`src/rtl/game_sequencer.sv`:
```
// game_sequencer
//   Plays one N x N tic-tac-toe game by driving a single shared move-maker
//   (req/ready/valid handshake) for both players. The target side alternates
//   every accepted move, the current boards are fed back to the move-maker,
//   and the position is judged for win/draw after every move.
//
//   Optional feature macro: GAME_SEQ_MOVE_CHECK_EN
//     defined   - every returned move is checked for legality; an illegal
//                 move aborts the game with error=1 and the boards untouched.
//     undefined - returned boards are accepted as-is; error only follows
//                 mt_error.
//
// Ports
//   clk, reset            system clock, synchronous active-high reset
//   start, first_a        start a game / side A moves first (sampled in IDLE)
//   init_a, init_b        initial boards, bit index = row*N+col
//   mt_ready              move-maker idle
//   mt_req, mt_target_a   one-cycle move request, side to play for
//   mt_board_a/b          current boards presented to the move-maker
//   mt_valid, mt_error    move-maker result pulse / no move found
//   mt_a_in, mt_b_in      boards returned by the move-maker
//   busy, done            game in progress / one-cycle end-of-game pulse
//   result                0 none, 1 A wins, 2 B wins, 3 draw
//   error                 game aborted
//   board_a, board_b      current/final boards
//   moves                 moves accepted this game
module game_sequencer #(
  parameter  int N  = 3,
  localparam int CW = $clog2(N*N+1)
) (
  input  logic           clk,
  input  logic           reset,
  input  logic           start,
  input  logic           first_a,
  input  logic [N*N-1:0] init_a,
  input  logic [N*N-1:0] init_b,
  input  logic           mt_ready,
  output logic           mt_req,
  output logic           mt_target_a,
  output logic [N*N-1:0] mt_board_a,
  output logic [N*N-1:0] mt_board_b,
  input  logic           mt_valid,
  input  logic           mt_error,
  input  logic [N*N-1:0] mt_a_in,
  input  logic [N*N-1:0] mt_b_in,
  output logic           busy,
  output logic           done,
  output logic [1:0]     result,
  output logic           error,
  output logic [N*N-1:0] board_a,
  output logic [N*N-1:0] board_b,
  output logic [CW-1:0]  moves
);

  localparam int NN = N*N;

  typedef enum logic [2:0] {
    S_IDLE,
    S_JUDGE,
    S_REQ,
    S_WAIT,
    S_DONE
  } state_t;

  state_t          state_q;
  logic            turn_q;
  logic            mt_req_q;
  logic            mt_target_a_q;
  logic            busy_q;
  logic            done_q;
  logic [1:0]      result_q;
  logic            error_q;
  logic [NN-1:0]   board_a_q;
  logic [NN-1:0]   board_b_q;
  logic [CW-1:0]   moves_q;

  logic            a_line;
  logic            b_line;
  logic            full;
  logic            move_ok;

  // True when b owns every cell of at least one row, column or diagonal.
  // Masks are built by shifting so no variable bit-select is needed.
  function automatic logic has_line(input logic [NN-1:0] b);
    logic [NN-1:0] m_row, m_col, m_diag, m_anti;
    logic          hit;
    hit    = 1'b0;
    m_diag = '0;
    m_anti = '0;
    for (int unsigned i = 0; i < N; i++) begin
      m_row = '0;
      m_col = '0;
      for (int unsigned j = 0; j < N; j++) begin
        m_row |= NN'(1) << (i*N + j);
        m_col |= NN'(1) << (j*N + i);
      end
      hit |= ((b & m_row) == m_row) | ((b & m_col) == m_col);
      m_diag |= NN'(1) << (i*N + i);
      m_anti |= NN'(1) << (i*N + N - 1 - i);
    end
    hit |= ((b & m_diag) == m_diag) | ((b & m_anti) == m_anti);
    return hit;
  endfunction

  always_comb begin
    a_line = has_line(board_a_q);
    b_line = has_line(board_b_q);
    full   = &(board_a_q | board_b_q);
  end

`ifdef GAME_SEQ_MOVE_CHECK_EN
  logic [NN-1:0] mov_old, mov_new, oth_old, oth_new, gain;

  // Legal move: mover keeps all its cells and gains exactly one (single set
  // bit test via gain & (gain-1)), opponent unchanged, no cell shared.
  always_comb begin
    mov_old = turn_q ? board_a_q : board_b_q;
    mov_new = turn_q ? mt_a_in   : mt_b_in;
    oth_old = turn_q ? board_b_q : board_a_q;
    oth_new = turn_q ? mt_b_in   : mt_a_in;
    gain    = mov_new & ~mov_old;
    move_ok = ((mov_new & mov_old) == mov_old) &&
              (gain != '0) &&
              ((gain & (gain - NN'(1))) == '0) &&
              (oth_new == oth_old) &&
              ((mt_a_in & mt_b_in) == '0);
  end
`else
  always_comb begin
    move_ok = 1'b1;
  end
`endif

  always_ff @(posedge clk) begin
    if (reset) begin
      state_q       <= S_IDLE;
      turn_q        <= 1'b0;
      mt_req_q      <= 1'b0;
      mt_target_a_q <= 1'b0;
      busy_q        <= 1'b0;
      done_q        <= 1'b0;
      result_q      <= 2'd0;
      error_q       <= 1'b0;
      board_a_q     <= '0;
      board_b_q     <= '0;
      moves_q       <= '0;
    end else begin
      mt_req_q <= 1'b0;
      done_q   <= 1'b0;
      case (state_q)
        S_IDLE: begin
          if (start) begin
            board_a_q <= init_a;
            board_b_q <= init_b;
            turn_q    <= first_a;
            result_q  <= 2'd0;
            error_q   <= 1'b0;
            moves_q   <= '0;
            busy_q    <= 1'b1;
            state_q   <= S_JUDGE;
          end
        end
        S_JUDGE: begin
          // A is checked first so it wins if both sides hold a line.
          if (a_line) begin
            result_q <= 2'd1;
            done_q   <= 1'b1;
            state_q  <= S_DONE;
          end else if (b_line) begin
            result_q <= 2'd2;
            done_q   <= 1'b1;
            state_q  <= S_DONE;
          end else if (full) begin
            result_q <= 2'd3;
            done_q   <= 1'b1;
            state_q  <= S_DONE;
          end else begin
            state_q <= S_REQ;
          end
        end
        S_REQ: begin
          if (mt_ready) begin
            mt_req_q      <= 1'b1;
            mt_target_a_q <= turn_q;
            state_q       <= S_WAIT;
          end
        end
        S_WAIT: begin
          if (mt_valid) begin
            if (mt_error || !move_ok) begin
              error_q <= 1'b1;
              done_q  <= 1'b1;
              state_q <= S_DONE;
            end else begin
              board_a_q <= mt_a_in;
              board_b_q <= mt_b_in;
              moves_q   <= moves_q + CW'(1);
              turn_q    <= ~turn_q;
              state_q   <= S_JUDGE;
            end
          end
        end
        S_DONE: begin
          busy_q  <= 1'b0;
          state_q <= S_IDLE;
        end
        default: state_q <= S_IDLE;
      endcase
    end
  end

  assign mt_req      = mt_req_q;
  assign mt_target_a = mt_target_a_q;
  assign mt_board_a  = board_a_q;
  assign mt_board_b  = board_b_q;
  assign busy        = busy_q;
  assign done        = done_q;
  assign result      = result_q;
  assign error       = error_q;
  assign board_a     = board_a_q;
  assign board_b     = board_b_q;
  assign moves       = moves_q;

endmodule

```
`config.mk`:
```
export PLATFORM = ihp-sg13g2
export DESIGN_NAME = game_sequencer
export DESIGN_NICKNAME = d
export VERILOG_FILES = /design/src/rtl/game_sequencer.sv
export SDC_FILE = /design/constraint.sdc
export NUM_CORES = 1
export LEC_CHECK = 0
export BUFFER_PORTS_ARGS = -buffer_cell sg13g2_buf_2
export CORE_UTILIZATION = 40
export DETAILED_ROUTE_END_ITERATION = 12
export PLACE_DENSITY = 0.73
export SLEW_MARGIN = 20
export SYNTH_ARGS = -nofsm -noshare
export SYNTH_HDL_FRONTEND = slang
export SYNTH_SLANG_ARGS = --single-unit
```
`constraint.sdc`:
```
create_clock -name clk -period 0.94 [get_ports clk]
set_input_delay 0.141 -clock clk [delete_from_list [all_inputs] [get_ports clk]]
set_output_delay 0.141 -clock clk [all_outputs]
set_load 0.03 [all_outputs]
```
# [Yosys cells after proc, flatten, opt, wreduce, memory -nomap -nowiden]
# Cells that the tools add are included.
[word_totals] word_cells=109 output_inout_bits=47 register_bits=33
[op_classes] reduce_logical=12 bitwise_logic=17 mux=42 n_addsub=1 n_eq_ne=26
[op_table] op="9-bit 2-to-1 mux" count=6
[op_table] op="3-bit == test (second input constant)" count=17
[op_table] op="9-bit case mux with 2 select lines" count=2
[op_table] op="3-bit 2-to-1 mux" count=7
[op_table] op="1-bit OR" count=14
[op_table] op="1-bit 2-to-1 mux" count=13
[op_table] op="4-bit 2-to-1 mux" count=3
[op_table] op="3-bit case mux with 4 select lines" count=1
[op_table] op="2-bit inequality test (second input constant)" count=5
[op_table] op="9-bit OR" count=1
[op_table] op="9-bit AND reduction" count=1
[op_table] op="2-bit 2-to-1 mux" count=4
[op_table] op="1-bit case mux with 2 select lines" count=4
[op_table] op="4-bit case mux with 2 select lines" count=1
[op_table] op="4-bit AND reduction" count=2
[op_table] op="3-bit by 2-bit == test with 1-bit output (second input constant)" count=2
[op_table] op="3-bit AND reduction" count=2
[op_table] op="2-bit nonzero test" count=3
[op_table] op="4-bit by 1-bit adder with 4-bit output (second input constant)" count=1
[op_table] op="4-bit inequality test (second input constant)" count=1
[op_table] op="2-bit case mux with 2 select lines" count=1
[op_table] op="2-bit AND reduction" count=2
[op_table] op="3-bit by 1-bit == test with 1-bit output (second input constant)" count=1
[op_table] op="3-bit zero test" count=1
[op_table] op="2 further kinds" count=3

# [Longest topological paths before layout]
# Gate-level depths: netlist of the first run.
[depth] ltp_word=8 mapped_depth=8 depth_no_buf=6

# [Worst setup path after synthesis of the first run]
# No wires, ideal clock.
[synth_timing] kind="register to register" start="register board_b_q[4] (netlist: board_b[4])" end="register done_q (netlist: done)" path_slack_ns=-0.171 synth_period_minus_slack_ns=1.111 setup_time_ns=0.138 t_required_ns=0.802 t_arrival_ns=0.973 stages_incl_launch_ff=7 cell_sequence="dfrbpq_1 nor2_1 nor4_1 and3_1 nor3_1 nand2b_1 a221oi_1"
[synth_between] elab_chain_cells=8
[synth_lines] element="start: declaration" line="74" rtl="logic [NN-1:0] board_b_q;"
[synth_lines] element="start signal: assignment" line="154" rtl="board_b_q <= init_b;"
[synth_lines] element="start signal: assignment" line="196" rtl="board_b_q <= mt_b_in;"
[synth_lines] element="3-bit == test" line="97" rtl="hit |= ((b & m_row) == m_row) | ((b & m_col) == m_col);"
[synth_lines] element="1-bit OR (3 in series)" line="97"
[synth_lines] element="1-bit OR" line="101" rtl="hit |= ((b & m_diag) == m_diag) | ((b & m_anti) == m_anti);"
[synth_lines] element="1-bit 2-to-1 mux *" line="169" rtl="end else if (b_line) begin"
[synth_lines] element="1-bit 2-to-1 mux *" line="165" rtl="if (a_line) begin"
[synth_lines] element="1-bit case mux with 2 select lines *" line="150" rtl="case (state_q)"
[synth_lines] element="end signal: assignment" line="149" rtl="done_q <= 1'b0;"
[synth_lines] element="end signal: assignment" line="167" rtl="done_q <= 1'b1;"
[synth_lines] element="end signal: assignment" line="171" rtl="done_q <= 1'b1;"
[synth_lines] element="end: declaration" line="70" rtl="logic done_q;"
# Every way passes the cells marked *; elsewhere a longest branch is shown, timed or not.
# A chain may end at the register's enable or synchronous reset.

# [Final worst setup path of the first run]
[layout_timing] start="register board_b_q[0] (netlist: board_b[0])" end="register result_q[0] (netlist: result[0])"
[layout_between] elab_chain_cells=8
[layout_lines] element="3-bit == test" line="97"
[layout_lines] element="1-bit OR (3 in series)" line="97"
[layout_lines] element="1-bit OR" line="101"
[layout_lines] element="2-bit 2-to-1 mux" line="169"
[layout_lines] element="2-bit 2-to-1 mux" line="165"
[layout_lines] element="2-bit case mux with 2 select lines" line="150"
[layout_lines] element="end signal: assignment" line="166" rtl="result_q <= 2'd1;"
[layout_lines] element="end signal: assignment" line="170" rtl="result_q <= 2'd2;"
[layout_lines] element="end signal: assignment" line="174" rtl="result_q <= 2'd3;"
[layout_lines] element="end: declaration" line="71" rtl="logic [1:0] result_q;"
# Several ways; a longest one is shown, not always the timed one.

==> results of run 1 <==
==> state kept, by name, summed over array words and instances (netlist names) <==
| signal | flops |
|---|---|
| mt_req | 1 |
| board_a | 9 |
| board_b | 9 |
| moves | 4 |
| state_q | 3 |
| result | 2 |
| mt_target_a | 1 |
| error | 1 |
| turn_q | 1 |
| done | 1 |
| busy | 1 |
==> timing repair <==
action,in CTS,in global routing
pin swaps,29,17
setup endpoints to repair,28,30
hold endpoints to repair,0,0
resized for setup,27,27
setup buffers,11,2
==> cells by family after synthesis <==
group / Yosys count
AND/OR/NAND/NOR: 89
AO/OA/AOI/OAI: 55
flip-flops: 33
buffers and inverters: 32
multiplexers: 7
XOR/XNOR: 3
other: 1
==> critical path, delay by kind of cell, from the launching register on <==
family	cells	cell delay, ns
flops	1	0.21
simple gates	4	0.40
buf+inv	1	0.12
compound gates	2	0.22
==> per-stage QoR <==
step | util (%) | setup slack (ns) | hold slack [ns] | setup TNS, ns | total power (W)
6_report | 63.5 | -0.134 | 0.101 | -2.38 | 0.00417
5_1_grt | 63.5 | -0.208 | 0.0840 | -4.16 | 0.00437
4_1_cts | 62.0 | -0.118 | 0.0891 | -1.74 | 0.00412
3_5_place_dp | 57.5 | -0.131 | 0.306 | -1.51 | 0.00327
3_3_place_gp | 57.5 | -0.0563 | 0.298 | -0.648 | 0.00325
2_1_floorplan | - | -0.0494 | 0.251 | -0.571 | 0.00290
==> cells in the mapped netlist (3+ instances only) <==
library cell / count
buf_1: 22
buf_2: 3
inv_1: 3
nor2b_1: 4
nand2_2: 3
o21ai_1: 3
nand4_1: 3
nand2_1: 25
nor2_1: 17
a21oi_1: 16
nand3_1: 5
a22oi_1: 24
a21oi_2: 6
nand2b_1: 11
dfrbpq_1: 33
mux2_1: 7
a221oi_1: 5
nor3_1: 8
==> final timing paths <==
| check | start | end | depth (start not counted) |
|---|---|---|---|
| hold / removal | reset | board_a[6] | 2 |
| setup reg to reg | board_b[0] | result[0] | 7 |
| setup / recovery | board_b[0] | result[0] | 7 |
| hold reg to reg | busy | busy | 2 |
==> power breakdown <==
| group | total (W) | switching, W | internal, W |
|---|---|---|---|
| registers | 0.00220 | 0.0000969 | 0.00210 |
| logic | 0.00122 | 0.000678 | 0.000538 |
| clock network | 0.000755 | 0.000382 | 0.000373 |
| total | 0.00417 | 0.00116 | 0.00301 |
==> area by class of cell <==
cell class                      count  area (um2)
Inverter                            3        16.3
Sequential cell                    33        1650
Fill cell                         453        3070
Timing Repair Buffer              167        1500
Tie cell                           33         240
Clock inverter                      7        38.1
Clock buffer                        9         131
Multi-Input combinational cell    154        1760
==> routing by layer <==
layer   track usage, %  part of all wire [%]  vias to the layer above
Metal1               -                     -                     1119
Metal2            20.5                    56                      941
Metal3            12.1                    42                       40
Metal4               0                   1.8                        0
Metal5               0                     0                        -
==> results.json, run 1 <==
{
  "synth_simple_gate_area_share_pct": 22.3,
  "drc_errors": 0,
  "ctsRootBufferMaster": "buf_4",
  "nets": 444,
  "cts_made_buffers": 9,
  "vias_per_cell": 5.17,
  "grt_use_total_pct": 7.91,
  "drt_first_iter_violations": 83,
  "gp_congestion": 0.518,
  "cp_slowest_cell": "dfrbpq_2",
  "hold_class": "input port to register",
  "wl_metal4_um": 175,
  "worstMarginPinSlew_ns": 0.233,
  "cap_viol_max_count": 0,
  "status": "complete, but fails checks",
  "start_kind": "register",
  "cts_sinks": 33,
  "tap_cells": 0,
  "start_util_pct": 41.5,
  "worst_slack_ns": -0.134,
  "antenna_found_initial": 0,
  "hold_viol": 0,
  "r2r_slack_ns": -0.13,
  "clk_latency_ns": 0.23,
  "layout_commonest_cell": "buf_2",
  "wl_per_cell_um": 23.4,
  "cts.reportedPaths.clkPinSlew_ns": 0.04,
  "die_w_um": 128,
  "crit_top_cell": "a22oi_1",
  "rsz0062_at_grt": "yes",
  "area_growth_pct": 53.0,
  "crit_type": "register to register",
  "arrival_ns": 1.17,
  "grt_pass1_wl_um": 14200,
  "clock_skew_ns": 0.00583,
  "firstDrtPassIters": 4,
  "grt_max_degree": 9,
  "final_antenna_net_count": 0,
  "drt-total-wl_um": 9520,
  "synth_cell_type_count": 33,
  "synth_compound_area_share_pct": 17.4,
  "synth-xor-area-share_pct": 1.25,
  "cts_hold_buf": 0,
  "cts_buffer_depth": 2,
  "layout_common_cells": "buf_2, buf_1, tiehi, a22oi_1, nand2_2",
  "vias": 2100,
  "synth.largest_area_cell": "dfrbpq_1",
  "metal2_length_um": 5320,
  "h-tree-depth": 3,
  "grt_pass1_vias": 2231,
  "finalCritPeriodShare_pct": 114,
  "die_h_um": 128,
  "stdcell_count": 406,
  "dpl.hpwl_um": 7750,
  "place_area_um2": 4830,
  "layout_min_cycle_time_ns": 1.07,
  "end_kind": "register",
  "violations": "setup timing",
  "die-area_um2": 16500,
  "dr_wl_metal3_um": 4030,
  "p_per_area_nw_per_um2": 781,
  "yosys-mux-area-fraction_pct": 3.64,
  "synthesis.area_um2": 3490,
  "drv_slew": 0,
  "ys_top_cells_by_area": "dfrbpq_1, a22oi_1, nand2_1",
  "critical_path.cell_chain": "a22oi_1 > nand2b_1 > nand4_1 > buf_1 > a22oi_1 > nor2_2 > nor3_2",
  "fanout_violations": 0,
  "peakVddDrop_uv": 10300,
  "tritoncts": "done",
  "dpl.cell_count": 378,
  "max_clock_freq_ghz": 0.931,
  "p_leak_nw": 224,
  "yosysSeqAreaShare_pct": 46.4,
  "netlist_instances": 220,
  "synth_seq_cells": 33,
  "finalSetupViolCount": 29,
  "synth_top_flop_cell": "dfrbpq_1",
  "portBuffers": 89,
  "slowest_delay_ns": 0.21,
  "drive_gt1_share_pct": 47.5,
  "num_rows": 24,
  "synth_area_per_cell_um2": 15.9,
  "core_um2": 8400,
  "cp.required_ns": 1.04,
  "max-slew-margin-rel_pct": 90.7,
  "yosys_warnings": 1,
  "synth_top_area_share_pct": 46.4,
  "final_cell_area_um2": 5330,
  "grt-ovfl-total": 0,
  "crit_fanout": 5,
  "synth_comb_area_leader": "simple AND/OR/NAND/NOR gates",
  "pin_count": 90,
  "antennaDiodeCount": 0
}
Power figures use the tool's default switching activity.
==> run 2: changes to the inputs <==
SKIP_CTS_REPAIR_TIMING = 1   (was default)
==> run 2 against run 1 <==
Clock skew increased by 0.00091 ns. First-iteration DRC count increased by 58%. Largest cell class unchanged. Worst setup slack got worse by 0.0088 ns. Wire length decreased by 0.95%. Non-clock buffer count decreased by 3. Critical path type unchanged. The run still ends with setup timing unresolved.
==> results.json, run 2 (same netlist as run 1, synthesis figures left out) <==
{
  "cts.reportedPaths.clkPinSlew_ns": 0.04,
  "portBuffers": 89,
  "cts_buffer_depth": 2,
  "crit_type": "register to register",
  "clock_skew_ns": 0.00674,
  "grt_max_degree": 9,
  "worstMarginPinSlew_ns": 0.200,
  "grt-ovfl-total": 0,
  "finalCritPeriodShare_pct": 115,
  "peakVddDrop_uv": 8600,
  "drc_errors": 0,
  "firstDrtPassIters": 4,
  "tritoncts": "done",
  "vias_per_cell": 5.14,
  "layout_min_cycle_time_ns": 1.08,
  "grt_use_total_pct": 7.76,
  "clk_latency_ns": 0.23,
  "ctsRootBufferMaster": "buf_4",
  "violations": "setup timing",
  "layout_common_cells": "buf_2, buf_1, tiehi, a22oi_1, dfrbpq_2",
  "end_kind": "register",
  "max_clock_freq_ghz": 0.923,
  "wl_per_cell_um": 23.4,
  "drv_slew": 0,
  "h-tree-depth": 3,
  "final_antenna_net_count": 0,
  "crit_top_cell": "nor3_2",
  "worst_slack_ns": -0.143,
  "layout_commonest_cell": "buf_2",
  "hold_viol": 0,
  "status": "complete, but fails checks",
  "start_kind": "register",
  "cap_viol_max_count": 0,
  "worst-path-buf-inv": 1,
  "rsz0062_at_grt": "yes",
  "p_per_area_nw_per_um2": 788,
  "hold_class": "input port to register",
  "vias": 2073,
  "area_growth_pct": 50.1,
  "drive_gt1_share_pct": 43.7,
  "antenna_found_initial": 0,
  "total_power_w": 0.00413,
  "finalSetupViolCount": 28,
  "die_w_um": 128,
  "cp_slowest_cell": "dfrbpq_2",
  "cp_top_family": "simple AND/OR/NAND/NOR gates",
  "arrival_ns": 1.15,
  "start_util_pct": 41.5,
  "grt_pass1_wl_um": 13800,
  "fin_tns_setup_ns": -1.85,
  "fanout_violations": 0,
  "pin_count": 90,
  "drt_first_iter_violations": 131,
  "tap_cells": 0,
  "cts_sinks": 33,
  "slowest_delay_ns": 0.21,
  "max-slew-margin-rel_pct": 92.0,
  "nets": 441,
  "core_um2": 8400,
  "cp.required_ns": 1.01,
  "p_leak_nw": 228,
  "critical_path.cell_chain": "buf_1 > nor2_1 > nor3_2 > and3_1 > nor3_2 > nand2b_1 > a221oi_1",
  "gp_congestion": 0.518,
  "die-area_um2": 16500,
  "grt_pass1_vias": 2160,
  "antennaDiodeCount": 0,
  "dpl.hpwl_um": 7750,
  "crit_fanout": 5,
  "num_rows": 24,
  "die_h_um": 128,
  "drt-total-wl_um": 9430,
  "cts_made_buffers": 9,
  "fin_util_pct": 62.3
}
## run 2: power breakdown
| part | total, W | switching (W) | internal, W |
|---|---|---|---|
| registers | 0.00220 | 0.0000967 | 0.00210 |
| clock network | 0.000750 | 0.000377 | 0.000373 |
| logic | 0.00118 | 0.000653 | 0.000527 |
| total | 0.00413 | 0.00113 | 0.00300 |
## run 2: routing by layer
layer	wire length (um)	vias up	track usage [%]
Metal1	-	1112	-
Metal2	5200	920	19.7
Metal3	4040	41	12.2
Metal4	186	0	0
Metal5	0	-	0
## run 2: worst paths after layout
check,start,endpoint,slack (ns),cells after the start
hold / removal,reset,board_a[6],0.1,2
setup reg to reg,board_b[1],done,-0.14,7
setup / recovery,board_b[1],done,-0.14,7
hold reg to reg,busy,busy,0.31,2
## run 2: layout make-up
class	instances	area, um2
sequential	33	1650
clock inverter	7	38.1
timing repair buffer	164	1480
multi-input combinational	154	1680
inverter	3	16.3
tie	33	240
fill	466	3170
clock buffer	9	131
## run 2: per-stage QoR
step,cell area [um2],cells,worst slack (ns),hold WS (ns)
detailed placement,4830,378,-0.131,0.306
finish,5230,403,-0.143,0.0964
global route,5230,403,-0.193,0.0818
floorplan,3790,252,-0.0494,0.251
global placement,4830,378,-0.0563,0.298
CTS,5000,394,-0.152,0.0832
